### src/rtl/counter_display_pkg.sv
// Shared constants, FSM encoding and segment decode for the counter display block.
// Segment patterns are active low, bit order {g,f,e,d,c,b,a}.
package counter_display_pkg;

    localparam int unsigned BCD_DIGITS = 5;
    localparam int unsigned BIN_WIDTH  = 16;

    localparam logic [6:0] SEG_0     = 7'h40;
    localparam logic [6:0] SEG_1     = 7'h79;
    localparam logic [6:0] SEG_2     = 7'h24;
    localparam logic [6:0] SEG_3     = 7'h30;
    localparam logic [6:0] SEG_4     = 7'h19;
    localparam logic [6:0] SEG_5     = 7'h12;
    localparam logic [6:0] SEG_6     = 7'h02;
    localparam logic [6:0] SEG_7     = 7'h78;
    localparam logic [6:0] SEG_8     = 7'h00;
    localparam logic [6:0] SEG_9     = 7'h10;
    localparam logic [6:0] SEG_BLANK = 7'h7F;
    localparam logic [6:0] SEG_DASH  = 7'h3F;

    typedef enum logic [1:0] {
        StIdle,
        StShift,
        StCommit
    } conv_state_e;

    function automatic logic [6:0] seg_decode(input logic [3:0] digit);
        logic [6:0] pattern;
        case (digit)
            4'd0:    pattern = SEG_0;
            4'd1:    pattern = SEG_1;
            4'd2:    pattern = SEG_2;
            4'd3:    pattern = SEG_3;
            4'd4:    pattern = SEG_4;
            4'd5:    pattern = SEG_5;
            4'd6:    pattern = SEG_6;
            4'd7:    pattern = SEG_7;
            4'd8:    pattern = SEG_8;
            4'd9:    pattern = SEG_9;
            default: pattern = SEG_BLANK;
        endcase
        return pattern;
    endfunction

endpackage

### src/rtl/bin2bcd_serial.sv
// Serial double-dabble converter: one add-3/shift step per clock, 16 steps per conversion.
// done pulses for one cycle in StCommit while bcd holds the finished result.
module bin2bcd_serial
    import counter_display_pkg::*;
(
    input  logic                      clk,
    input  logic                      reset_n,
    input  logic                      start,
    input  logic [BIN_WIDTH-1:0]      bin,
    output logic                      busy,
    output logic                      done,
    output logic [4*BCD_DIGITS-1:0]   bcd
);

    localparam int unsigned BcdW = 4 * BCD_DIGITS;
    localparam int unsigned SrW  = BcdW + BIN_WIDTH;

    conv_state_e    state_q, state_d;
    logic [SrW-1:0] sr_q, sr_d, sr_adj;
    logic [4:0]     cnt_q, cnt_d;

    // Add 3 to every BCD nibble >= 5 so the following shift carries correctly.
    always_comb begin
        sr_adj = sr_q;
        for (int i = 0; i < BCD_DIGITS; i++) begin
            if (sr_q[BIN_WIDTH + 4*i +: 4] >= 4'd5) begin
                sr_adj[BIN_WIDTH + 4*i +: 4] = sr_q[BIN_WIDTH + 4*i +: 4] + 4'd3;
            end
        end
    end

    always_comb begin
        state_d = state_q;
        sr_d    = sr_q;
        cnt_d   = cnt_q;
        unique case (state_q)
            StIdle: begin
                if (start) begin
                    sr_d    = {{BcdW{1'b0}}, bin};
                    cnt_d   = 5'(BIN_WIDTH);
                    state_d = StShift;
                end
            end
            StShift: begin
                sr_d  = sr_adj << 1;
                cnt_d = cnt_q - 5'd1;
                if (cnt_q == 5'd1) begin
                    state_d = StCommit;
                end
            end
            StCommit: begin
                state_d = StIdle;
            end
            default: begin
                state_d = StIdle;
            end
        endcase
    end

    always_ff @(posedge clk) begin
        if (!reset_n) begin
            state_q <= StIdle;
            sr_q    <= '0;
            cnt_q   <= '0;
        end else begin
            state_q <= state_d;
            sr_q    <= sr_d;
            cnt_q   <= cnt_d;
        end
    end

    assign busy = (state_q != StIdle);
    assign done = (state_q == StCommit);
    assign bcd  = sr_q[SrW-1 -: BcdW];

endmodule

### src/rtl/counter_display.sv
// Shows a 16-bit count on a 4-digit multiplexed seven-segment display.
// Detects value changes, converts serially to BCD, commits atomically and scans digits.
module counter_display
    import counter_display_pkg::*;
#(
    parameter int unsigned SCAN_DIV    = 2500,
    parameter bit          LZ_BLANK    = 1'b1,
    parameter int unsigned MAX_DISPLAY = 9999
) (
    input  logic        clk,
    input  logic        reset_n,
    input  logic [15:0] value,
    output logic [3:0]  an,
    output logic [6:0]  seg,
    output logic        dp,
    output logic [15:0] bcd,
    output logic        ovf,
    output logic        busy
);

    localparam int unsigned PrescW = (SCAN_DIV > 1) ? $clog2(SCAN_DIV) : 1;

    logic [15:0]            last_value_q;
    logic                   start;
    logic                   conv_busy;
    logic                   conv_done;
    logic [4*BCD_DIGITS-1:0] conv_bcd;
    logic [15:0]            bcd_q;
    logic                   ovf_q;
    logic [PrescW-1:0]      presc_q, presc_d;
    logic [1:0]             digit_q, digit_d;
    logic [3:0]             an_q, an_d;
    logic [6:0]             seg_q, seg_d;
    logic [3:0]             lz_mask;
    logic [3:0]             sel_nib;
    logic                   presc_tc;
    logic                   unused_msd;

    // Changes arriving while the converter is busy are picked up on the next idle edge.
    assign start = !conv_busy && (value != last_value_q);

    bin2bcd_serial u_bin2bcd (
        .clk     (clk),
        .reset_n (reset_n),
        .start   (start),
        .bin     (value),
        .busy    (conv_busy),
        .done    (conv_done),
        .bcd     (conv_bcd)
    );

    // Fifth nibble only matters for values above 9999, which display as dashes anyway.
    assign unused_msd = ^conv_bcd[4*BCD_DIGITS-1:16];

    always_comb begin
        presc_tc = (presc_q == PrescW'(SCAN_DIV - 1));
        presc_d  = presc_tc ? '0 : presc_q + PrescW'(1);
        digit_d  = presc_tc ? digit_q + 2'd1 : digit_q;
        an_d     = ~(4'b0001 << digit_d);
        sel_nib  = bcd_q[{digit_d, 2'b00} +: 4];

        // lz_mask[i]: digit i and all digits above it are zero; digit 0 is never blanked.
        lz_mask[3] = (bcd_q[15:12] == 4'd0);
        lz_mask[2] = lz_mask[3] && (bcd_q[11:8] == 4'd0);
        lz_mask[1] = lz_mask[2] && (bcd_q[7:4] == 4'd0);
        lz_mask[0] = 1'b0;

        if (ovf_q) begin
            seg_d = SEG_DASH;
        end else if (LZ_BLANK && lz_mask[digit_d]) begin
            seg_d = SEG_BLANK;
        end else begin
            seg_d = seg_decode(sel_nib);
        end
    end

    always_ff @(posedge clk) begin
        if (!reset_n) begin
            last_value_q <= '0;
            bcd_q        <= '0;
            ovf_q        <= 1'b0;
            presc_q      <= '0;
            digit_q      <= '0;
            an_q         <= 4'b1111;
            seg_q        <= SEG_BLANK;
        end else begin
            if (start) begin
                last_value_q <= value;
            end
            if (conv_done) begin
                bcd_q <= conv_bcd[15:0];
                ovf_q <= (32'(last_value_q) > MAX_DISPLAY);
            end
            presc_q <= presc_d;
            digit_q <= digit_d;
            an_q    <= an_d;
            seg_q   <= seg_d;
        end
    end

    assign an   = an_q;
    assign seg  = seg_q;
    assign dp   = 1'b1;
    assign bcd  = bcd_q;
    assign ovf  = ovf_q;
    assign busy = conv_busy;

endmodule

### config.mk
export PLATFORM = asap7
export DESIGN_NAME = counter_display
export DESIGN_NICKNAME = d
export VERILOG_FILES = /design/src/rtl/counter_display_pkg.sv /design/src/rtl/bin2bcd_serial.sv /design/src/rtl/counter_display.sv
export SDC_FILE = /design/constraint.sdc
export NUM_CORES = 1
export LEC_CHECK = 0
export BUFFER_PORTS_ARGS = -buffer_cell BUFx2_ASAP7_75t_R
export CAP_MARGIN = 20
export CORE_UTILIZATION = 40
export CORNER = BC
export CTS_CLUSTER_SIZE = 30
export DETAILED_ROUTE_END_ITERATION = 8
export SLEW_MARGIN = 20
export SYNTH_ARGS = -nofsm -noshare
export SYNTH_HDL_FRONTEND = slang
export SYNTH_SLANG_ARGS = --single-unit
### constraint.sdc
# times in ps, capacitances in fF
create_clock -name clk -period 370 [get_ports clk]
set_input_delay 37 -clock clk [delete_from_list [all_inputs] [get_ports clk]]
set_output_delay 37 -clock clk [all_outputs]
set_load 1 [all_outputs]
# [Yosys cells after proc, flatten, opt, wreduce, memory -nomap -nowiden]
# Memories as Yosys holds them, arrays and structs flattened.
# Cells that the tools add are included.
[word_totals] latch_bits=0 memories=1 elab_cells=69 output_inout_bits=30 in_bits=18 ram_bits=0 mem_bits_ro=112 register_bits=101
[op_classes] muxes=17 reduce_logical=14 multipliers=0 shift=2 div=0 eq_ne=7 n_bitwise=2 n_addsub=8 order_cmp=7
[memory_table] name="(no name shown)" words=16 width=7 rd=1 rd_clocked_by_memory_dff=0 write_ports=0 line="counter_display_pkg.sv:29" rtl="case (digit)"
[ops] cell="$pmux W36 S2" count=1
[ops] cell="$mux W36" count=1
[ops] cell="$ge A4 B3 Y1 const B" count=5
[ops] cell="$add A4 B2 Y4 const B" count=4
[ops] cell="$gt A16 B14 Y1 const B" count=1
[ops] cell="$mux W4" count=4
[ops] cell="$ne A16 B16 Y1" count=1
[ops] cell="$shiftx A16 B5 Y4" count=1
[ops] cell="$mux W7" count=2
[ops] cell="$add A12 B1 Y12 const B" count=1
[ops] cell="$eq A12 B12 Y1 const B" count=1
[ops] cell="$logic_not A4 Y1" count=3
[ops] cell="$pmux W5 S2" count=1
[ops] cell="$mux W2" count=3
[ops] cell="$eq A5 B1 Y1 const B" count=1
[ops] cell="$mux W5" count=1
[ops] cell="$sub A5 B1 Y5 const B" count=1
[ops] cell="$not A4 Y4" count=1
[ops] cell="$pmux W2 S2" count=1
[ops] cell="$reduce_and A2 Y1" count=2
[ops] cell="$reduce_bool A2 Y1" count=2
[ops] cell="$shl A1 B2 Y4 const A" count=1
[ops] cell="$add A3 B2 Y3 const B" count=1
[ops] cell="$logic_and A1 B1 Y1" count=3
[ops] cell="other kinds (14)" count=14

# [Depth between registers and ports, before layout]
# Gate-level depths: netlist of the first run.
[logic_depth] word_depth=7 ltp_mapped=10 mapped_depth_nobuf=8

# [Hierarchy]
# From an unflattened synthesis of the first run, not the netlist that was laid out.
[unflattened] hier_cells=601 area_unflattened_um2=75.408
[by_module_without_submodules] module="counter_display" area_each_um2=41.888 instances=1 cells_each=327 seq_area_each_um2=16.913
[by_module_without_submodules] module="bin2bcd_serial" area_each_um2=33.519 instances=1 cells_each=274 seq_area_each_um2=12.539

# [Least setup slack after synthesis of the first run]
# OpenSTA, ideal clock, no wires.
[synth_timing] path_type="reg2reg" start="register presc_q[3]" end="register seg_q[3] (netlist: seg[3])" setup_time_ps=15.0 t_arrival_ps=260.4 setup_slack_ps=94.6 n_path_buf=1 required_time_ps=355.0 period_less_slack_ps=275.4 path_stages_with_launch=9 cell_sequence="DFFHQNx1 AND2x4 AND5x2 BUFx6f AND4x1 AOI221x1 NAND2x2 AO221x1 AO21x2"
[synth_between] elab_chain_cells=5 elab_cells_between_ends=7 classes_between="1 x eq/ne; 1 x shift; 3 x mux; 1 x reduce/logical; 1 x memory"
[synth_rtl] element="from (decl)" line="counter_display.sv:30" rtl="logic [PrescW-1:0] presc_q, presc_d;"
[synth_rtl] element="from (signal assigned)" line="counter_display.sv:94" rtl="presc_q <= presc_d;"
[synth_rtl] element="$eq A12 B12 Y1 *" line="counter_display.sv:56" rtl="presc_tc = (presc_q == PrescW'(SCAN_DIV - 1));"
[synth_rtl] element="$mux W2 *" line="counter_display.sv:58" rtl="digit_d = presc_tc ? digit_q + 2'd1 : digit_q;"
[synth_rtl] element="branches (longest 3 deep; another with $mem_v2 Z16 W7)"
[synth_rtl] element="to (signal assigned)" line="counter_display.sv:97" rtl="seg_q <= seg_d;"
[synth_rtl] element="to (decl)" line="counter_display.sv:33" rtl="logic [6:0] seg_q, seg_d;"
# Mark *: on every way between the ends. The select of a mux whose other input is x is not followed.
# A chain may end at the register's enable or synchronous reset.

# [Worst setup path after layout of the first run]
# Ends and elaborated chain as after synthesis.

==> results.json, run 1 <==
{
  "fmax_ghz": 3.393,
  "r2r-start": "presc_q[3]",
  "overflow": 0,
  "swShare_pct": 25.73,
  "worst_pin_slew_ps": 151.2,
  "pwr-share-clk_pct": 32.5,
  "wirelength_um": 1387,
  "fin_setup_tns_ps": 0,
  "rows": 49,
  "n_antenna_cell": 0,
  "rsz0062_at_grt": "no",
  "r2r-end": "seg[3]",
  "fin_crit_sh_pct": 79.65,
  "finalHoldViolCount": 0,
  "core_area_um2": 178.6,
  "pre_cts_slack_ps": 74.67,
  "via_per_inst": 7.343,
  "track_usage_pct": 6.971,
  "postCtsSetupRepairBufs": 0,
  "synth_top_area_share_pct": 38.57,
  "total_power_mw": 0.8012,
  "drtIter0Drc": 140,
  "htreeDepth": 3,
  "ys_seq_area_share_pct": 38.57,
  "cts_root_buf": "BUFx4",
  "clk_path_buf_depth": 2,
  "vias": 5133,
  "final_nets": 614,
  "power_density_nw_per_um2": 10070,
  "path_buf_inv": 0,
  "min_period_ps": 294.7,
  "port_buffers": 46,
  "die_area_um2": 241.5,
  "min_from": "value[10]",
  "area_growth_pct": 8.450,
  "start_util_pct": 41.06,
  "internal_power_mw": 0.5950,
  "grt_start_max_net_pins": 37,
  "cts_tree": "built",
  "cts_resized": 0,
  "cp_top_family": "simple AND/OR/NAND/NOR gates",
  "crit_type": "flip-flop to flip-flop",
  "ys_types": 39,
  "pin_count": 48,
  "layoutNonFillerInstCount": 699,
  "worstPathCellList": "AND2x4 > AND5x2 > NAND2x1 > AO21x1 > AOI221x1 > NAND2x2 > AO221x1 > AO21x2",
  "maxSlewHeadroom_pct": 52.77,
  "status": "complete, no violations",
  "synthArstFlopShare_pct": 0,
  "synth_commonest_cells": "97 x DFFHQNx1, 66 x INVx1, 58 x NAND2x1, 58 x OA211x2, 55 x AO21x1",
  "cap_violations": 0,
  "slowest_stage": "DFFHQNx1",
  "dp_hpwl_um": 983.7,
  "worst_slack_ps": 75.28,
  "ant_nets": 0,
  "drc": 0,
  "yosys-top-cells-area": "DFFHQNx1 39%, OA211x2 9.2%, NAND2x1 6.9%",
  "irDropWorstVdd_v": 0.002282,
  "r2r_slack_ps": 75,
  "postCtsHoldBufs": 0,
  "holdPathEnd": "last_value_q[10]",
  "path_max_fanout": 13,
  "combPwrFrac_pct": 13.9,
  "clk_pin_slew_ps": 24,
  "synth-seq-cells": 97,
  "p_leak_nw": 51.53,
  "cp.arrival_ps": 337,
  "endpoint_kind": "flip-flop",
  "yosysTopAreaCell": "DFFHQNx1",
  "die_w_um": 15.54,
  "first_pass_iters": 3,
  "hold_path.class": "input pin to flip-flop",
  "hold_path_depth": 2,
  "setup_violations": 0,
  "place.gp.congestion": 0.5282,
  "cts_num_sinks": 97,
  "max_stage_delay_ps": 52,
  "die_y_um": 15.54,
  "p_switching_mw": 0.2061,
  "cp.required_ps": 412,
  "reg2reg_depth": 8,
  "ys.warnings.count": 1,
  "grt_pass1_vias": 4690,
  "layout-drive-gt1-share_pct": 34.28,
  "drv_slew": 0,
  "critPathLaunchType": "flip-flop",
  "cts_made_buffers": 9,
  "synth.avg_cell_area_um2": 0.1296,
  "grt_pass1_wl_um": 2244,
  "dp_cells": 683,
  "fill_cells": 873,
  "wl_per_cell_um": 1.984,
  "syn-num-nets": 584,
  "synth_most_common_cell": "DFFHQNx1",
  "synth_top_flop_cell": "DFFHQNx1",
  "syn-cell-area_um2": 73.34,
  "syn_inst": 566,
  "pwr-share-seq_pct": 53.6,
  "fin_worst_skew_ps": 4.561,
  "clk_latency_ps": 51
}
-- placed cells by master, fill, tap and decap left out, types with 13 or more instances in the layout --
master,synthesis,layout
DFFHQNx1,97,97
INVx1,66,66
NAND2x1,58,58
OA211x2,58,58
AO21x1,55,55
BUFx2,30,47
AND2x2,27,27
XNOR2x2,24,24
AND3x1,21,21
AOI211x1,15,15
OR3x1,13,13
-- registers in the layout (all words and copies together) (netlist names) --
register and flops:
an 4, bcd 16, digit_q 2, last_value_q 16, ovf 1, presc_q 12
seg 7, u_bin2bcd.cnt_q 5, u_bin2bcd.sr_q 32, u_bin2bcd.state_q 2
-- power by group through the flow --
stage	Sequential (mW)	Combinational, mW	Clock, mW
after CTS	0.429	0.112	0.264
after floorplan	0.443	0.0954	0
final	0.429	0.112	0.260
after global routing	0.430	0.117	0.274
after global placement	0.445	0.111	0
after detailed placement	0.445	0.112	0
-- cell type report --
class / instances / area [um2] / area share (%)
repair buffers: 52 / 3.878 / 4.876
inverters: 68 / 3.003 / 3.776
well taps: 98 / 2.858 / 3.593
flip-flops and latches: 97 / 28.29 / 35.56
clock inverters: 2 / 0.1895 / 0.2383
clock buffers: 14 / 1.779 / 2.236
tie cells: 1 / 0.04374 / 0.05500
multi-input cells: 367 / 39.50 / 49.66
-- routing by layer --
metal	vias up	global-route usage, %	routed length (um)
M7	-	0	0
M6	0	0	0
M5	0	1.814	39
M4	40	1.940	98
M3	263	13.74	673
M2	2796	16.41	576
M1	2034	-	-
-- cells by family after synthesis --
logic type | after synthesis | share of synthesized area [%]
other | 1 | 0.05964
xor gates and xnor gates | 25 | 5.467
AOI/OAI and AO/OA | 172 | 26.64
buffers and inverters | 101 | 7.515
DFF | 97 | 38.57
and+or+nand+nor | 170 | 21.75
-- stage by stage --
stage | hold slack, ps | cell area (um2) | utilization, %
2_1_floorplan | 38.22 | 73.34 | -
3_3_place_gp | 39.37 | 77.57 | 43.43
3_5_place_dp | 39.36 | 77.57 | 43.43
4_1_cts | 8.186 | 79.53 | 44.53
5_1_grt | 6.224 | 79.53 | 44.53
6_report | 8.320 | 79.53 | 44.53
-- worst max-delay path by stage --
stage                        end  cells past startpoint  slack [ps]  startpoint
after global placement    seg[3]                      8          80  presc_q[3]
after CTS                 seg[3]                      8          77  presc_q[3]
after floorplan           seg[3]                      8          95  presc_q[3]
final                     seg[3]                      8          75  presc_q[3]
after global routing      seg[3]                      8          62  presc_q[0]
after detailed placement  seg[3]                      8          75  presc_q[3]
(Power assumes the default switching activity.)
==> run 2, diff against run 1 <==
==> constraint.sdc (replaced) <==
# times in ps, capacitances in fF
create_clock -name clk -period 290 [get_ports clk]
set_input_delay 29 -clock clk [delete_from_list [all_inputs] [get_ports clk]]
set_output_delay 29 -clock clk [all_outputs]
set_load 1 [all_outputs]
==> results.json, run 2 (synthesized netlist as in run 1, its figures left out) <==
{
  "clk_latency_ps": 50,
  "worst_pin_slew_ps": 143.1,
  "track_usage_pct": 7.034,
  "slowest_stage": "DFFHQNx1",
  "cp.required_ps": 332,
  "place.gp.congestion": 0.5418,
  "setup_violations": 0,
  "irDropWorstVdd_v": 0.003147,
  "min_from": "reset_n",
  "drc": 0,
  "r2r-start": "presc_q[2]",
  "total_power_mw": 1.029,
  "utilization_pct": 45.32,
  "via_per_inst": 7.165,
  "dp_hpwl_um": 1010,
  "maxSlewHeadroom_pct": 55.27,
  "drtIter0Drc": 157,
  "layout-drive-gt1-share_pct": 36.08,
  "vias": 5130,
  "drv_slew": 0,
  "mostFrequentLayoutCell": "DFFHQNx1",
  "start_util_pct": 41.06,
  "fmax_ghz": 3.835,
  "die_area_um2": 241.5,
  "path_max_fanout": 8,
  "die_w_um": 15.54,
  "grt_pass1_wl_um": 2226,
  "area_growth_pct": 10.38,
  "die_y_um": 15.54,
  "clk_path_buf_depth": 2,
  "finalHoldViolCount": 0,
  "mostFrequentLayoutCells": "97 x DFFHQNx1, 66 x INVx1, 58 x NAND2x1, 58 x OA211x2, 57 x BUFx2",
  "pre_cts_slack_ps": 28.14,
  "hold_path.class": "input pin to flip-flop",
  "place_area_um2": 78.15,
  "cts_num_sinks": 97,
  "final_nets": 631,
  "overflow": 0,
  "fin_crit_sh_pct": 89.91,
  "max_stage_delay_ps": 52,
  "pin_count": 48,
  "dp_cells": 689,
  "worst_slack_ps": 29.27,
  "grt_start_max_net_pins": 59,
  "critPathLaunchType": "flip-flop",
  "port_buffers": 46,
  "top_register": "u_bin2bcd.sr_q",
  "n_antenna_cell": 0,
  "core_area_um2": 178.6,
  "cap_violations": 0,
  "design_area_um2": 80.95,
  "cts_root_buf": "BUFx4",
  "crit_start": "presc_q[2]",
  "rsz0062_at_grt": "no",
  "status": "complete, no violations",
  "wl_per_cell_um": 1.954,
  "layoutNonFillerInstCount": 716,
  "cp.arrival_ps": 303,
  "p_leak_nw": 52.87,
  "cts_tree": "built",
  "endpoint_kind": "flip-flop",
  "cts_made_buffers": 9,
  "rows": 49,
  "min_period_ps": 260.7,
  "fin_setup_tns_ps": 0,
  "crit_type": "flip-flop to flip-flop",
  "crit_top_cell": "AO21x1",
  "fin_worst_skew_ps": 3.477,
  "worstPathCellList": "AND2x4 > AND5x2 > BUFx3 > AO221x1 > AO21x1 > AND3x1 > AO21x1 > AO221x2",
  "first_pass_iters": 2,
  "htreeDepth": 3,
  "timing.hold.ws_ps": 2.287,
  "clk_pin_slew_ps": 22,
  "grt_pass1_vias": 4647,
  "ant_nets": 0,
  "largest_register_ffs": 32,
  "power_density_nw_per_um2": 12720,
  "wirelength_um": 1399,
  "r2r_slack_ps": 29
}
==> run 2: changes by cell type in the layout (fill, tap and decap cells not counted), sizes merged <==
cell and change:
BUF +17
==> run 2: worst max-delay path, delay by kind of cell (launching register included) <==
family | cells | cell delay [ps]
buf+inv | 1 | 22
compound gates | 4 | 83
simple gates | 3 | 93
flops | 1 | 52
==> run 2: layout make-up <==
class,instances,area [um2]
Timing Repair Buffer,69,5.263
Clock inverter,2,0.1750
Tap cell,98,2.858
Sequential cell,97,28.29
Inverter,68,3.003
Tie cell,1,0.04374
Multi-Input combinational cell,367,39.50
Clock buffer,14,1.823
Fill cell,887,97.66
==> run 2: what timing repair did <==
action,in CTS,in global routing
endpoints found under the hold margin,3,8
resized for setup,0,0
setup buffers,0,0
hold buffers,3,8
endpoints found under the setup margin,0,0
==> run 2: report_power, final <==
group	switching (mW)	internal (mW)	total (mW)
combinational	0.0665	0.0798	0.146
sequential	0.0200	0.528	0.548
clock	0.177	0.158	0.335
total	0.264	0.765	1.03
==> run 2: final timing paths <==
path                                           to  cells past startpoint
worst max-delay path                       seg[5]                      8
worst min-delay path                       seg[6]                      3
worst max register to register             seg[5]                      8
worst min register to register  u_bin2bcd.sr_q[9]                      1
==> run 2: metal layers <==
layer	wire length, um	vias to the layer above	GRT usage, %
M3	684	240	13.97
M4	81	47	1.245
M6	0	0	0
M7	0	-	0
M2	583	2775	16.22
M1	-	2068	-
M5	50	0	2.822
==> run 3, diff against run 2 <==
--- a/config.mk
+++ b/config.mk
@@ -11,6 +11,7 @@
 export CORNER = BC
 export CTS_CLUSTER_SIZE = 30
 export DETAILED_ROUTE_END_ITERATION = 8
+export HOLD_SLACK_MARGIN = 10.0
 export SLEW_MARGIN = 20
 export SYNTH_ARGS = -nofsm -noshare
 export SYNTH_HDL_FRONTEND = slang
==> results.json, run 3 (synthesized netlist as in run 1, its figures left out) <==
{
  "grt_start_max_net_pins": 59,
  "grt_pass1_wl_um": 2252,
  "endpoint_kind": "flip-flop",
  "cp.arrival_ps": 304,
  "top_register": "u_bin2bcd.sr_q",
  "cp_top_family": "simple AND/OR/NAND/NOR gates",
  "fmax_ghz": 3.833,
  "overflow": 0,
  "cp.required_ps": 333,
  "drtIter0Drc": 179,
  "mostFrequentLayoutCells": "97 x DFFHQNx1, 66 x INVx1, 65 x BUFx2, 58 x NAND2x1, 58 x OA211x2",
  "top_layer": "M5",
  "worstPathCellList": "AND2x4 > AND5x2 > BUFx3 > AND4x1 > OA21x2 > NOR3x1 > NAND2x2 > AO221x1 > AO21x2",
  "cts_tree": "built",
  "reg2reg_depth": 9,
  "die_w_um": 15.54,
  "max_stage_delay_ps": 52,
  "maxSlewHeadroom_pct": 55.28,
  "postCtsSetupRepairBufs": 0,
  "fin_worst_skew_ps": 3.536,
  "cap_violations": 0,
  "clk_pin_slew_ps": 21,
  "pin_count": 48,
  "power_density_nw_per_um2": 12640,
  "r2r-end": "seg[3]",
  "final_nets": 639,
  "fin_setup_tns_ps": 0,
  "largest_register_ffs": 32,
  "finalHoldViolCount": 0,
  "ant_nets": 0,
  "pre_cts_slack_ps": 28.14,
  "n_antenna_cell": 0,
  "min_period_ps": 260.9,
  "wl_per_cell_um": 1.935,
  "irDropWorstVdd_v": 0.003143,
  "wirelength_um": 1401,
  "worst_slack_ps": 29.07,
  "vias": 5232,
  "mostFrequentLayoutCell": "DFFHQNx1",
  "dp_hpwl_um": 1010,
  "hold_path_depth": 3,
  "track_usage_pct": 7.102,
  "htreeDepth": 3,
  "critPathLaunchType": "flip-flop",
  "routed-wl-m4_um": 78,
  "grt_pass1_vias": 4711,
  "path_max_fanout": 8,
  "dp_cells": 689,
  "via_per_inst": 7.227,
  "place.gp.congestion": 0.5418,
  "crit_type": "flip-flop to flip-flop",
  "holdPathEnd": "digit_q[1]",
  "layoutNonFillerInstCount": 724,
  "cts_made_buffers": 9,
  "start_util_pct": 41.06,
  "p_leak_nw": 53.21,
  "drv_slew": 0,
  "die_area_um2": 241.5,
  "min_from": "reset_n",
  "first_pass_iters": 4,
  "wl_m2_um": 581,
  "fill_cells": 892,
  "status": "complete, no violations",
  "die_y_um": 15.54,
  "core_area_um2": 178.6,
  "fin_crit_sh_pct": 89.97,
  "rows": 49,
  "clk_path_buf_depth": 2,
  "worst_pin_slew_ps": 143.1,
  "cts_root_buf": "BUFx4",
  "drc": 0,
  "cts_resized": 0,
  "area_growth_pct": 11.17,
  "rsz0062_at_grt": "no",
  "port_buffers": 46,
  "hold_path.class": "input pin to flip-flop",
  "r2r_slack_ps": 29,
  "layout-drive-gt1-share_pct": 36.90,
  "cts_num_sinks": 97,
  "clk_latency_ps": 50,
  "r2r-start": "presc_q[2]",
  "slowest_stage": "DFFHQNx1",
  "setup_violations": 0,
  "path_buf_inv": 1,
  "route.m3.wl_um": 691
}
## run 3: cell count changes in the layout (fill, tap and decap cells not counted)
cell / delta
BUFx2: +8
## run 3: power breakdown
| part | total, mW | internal, mW | switching (mW) |
|---|---|---|---|
| registers | 0.548 | 0.528 | 0.0200 |
| logic | 0.149 | 0.0816 | 0.0670 |
| clock network | 0.334 | 0.158 | 0.177 |
| total | 1.03 | 0.767 | 0.264 |
## run 3: worst register-to-register path, delay by kind of cell (launching register included)
family          cells  stage delay, ps
compound gates      3              59
flops               1              52
buf+inv             1              23
simple gates        5             122
## run 3: cell type report
class	count	area (um2)	share of cell area (%)
inverter	68	3.003	3.684
clock buffer	14	1.823	2.235
clock inverter	2	0.1750	0.2146
sequential	97	28.29	34.69
tap	98	2.858	3.505
timing repair buffer	77	5.847	7.171
multi-input combinational	367	39.50	48.44
tie	1	0.04374	0.05365
## run 3: worst max path at each step
| stage | to | cells past startpoint | from | slack, ps |
|---|---|---|---|---|
| 2_1_floorplan | seg[3] | 8 | presc_q[3] | 15 |
| 3_3_place_gp | seg[3] | 9 | presc_q[2] | 33 |
| 3_5_place_dp | seg[3] | 9 | presc_q[2] | 28 |
| 4_1_cts | seg[3] | 9 | presc_q[2] | 31 |
| 5_1_grt | seg[3] | 9 | presc_q[2] | 22 |
| 6_report | seg[3] | 9 | presc_q[2] | 29 |
## run 3: layer usage
metal,global-route usage [%],vias to the layer above
M7,0,-
M6,0,0
M3,14.15,243
M4,1.229,49
M2,16.37,2856
M1,-,2084
M5,2.838,0
## run 3: per-stage QoR
stage	utilization [%]	power [mW]	area [um2]	hold WS (ps)
5_1_grt	45.65	1.059	81.53	11.22
2_1_floorplan	-	0.6866	73.34	38.22
3_3_place_gp	43.76	0.7098	78.15	39.32
4_1_cts	45.61	1.037	81.46	10.56
3_5_place_dp	43.76	0.7102	78.15	39.19
6_report	45.65	1.031	81.53	12.56
## run 3: repair_timing
action	in CTS	in global routing
hold buffers	18	1
setup endpoints to repair	0	0
endpoints found under the hold margin	22	1
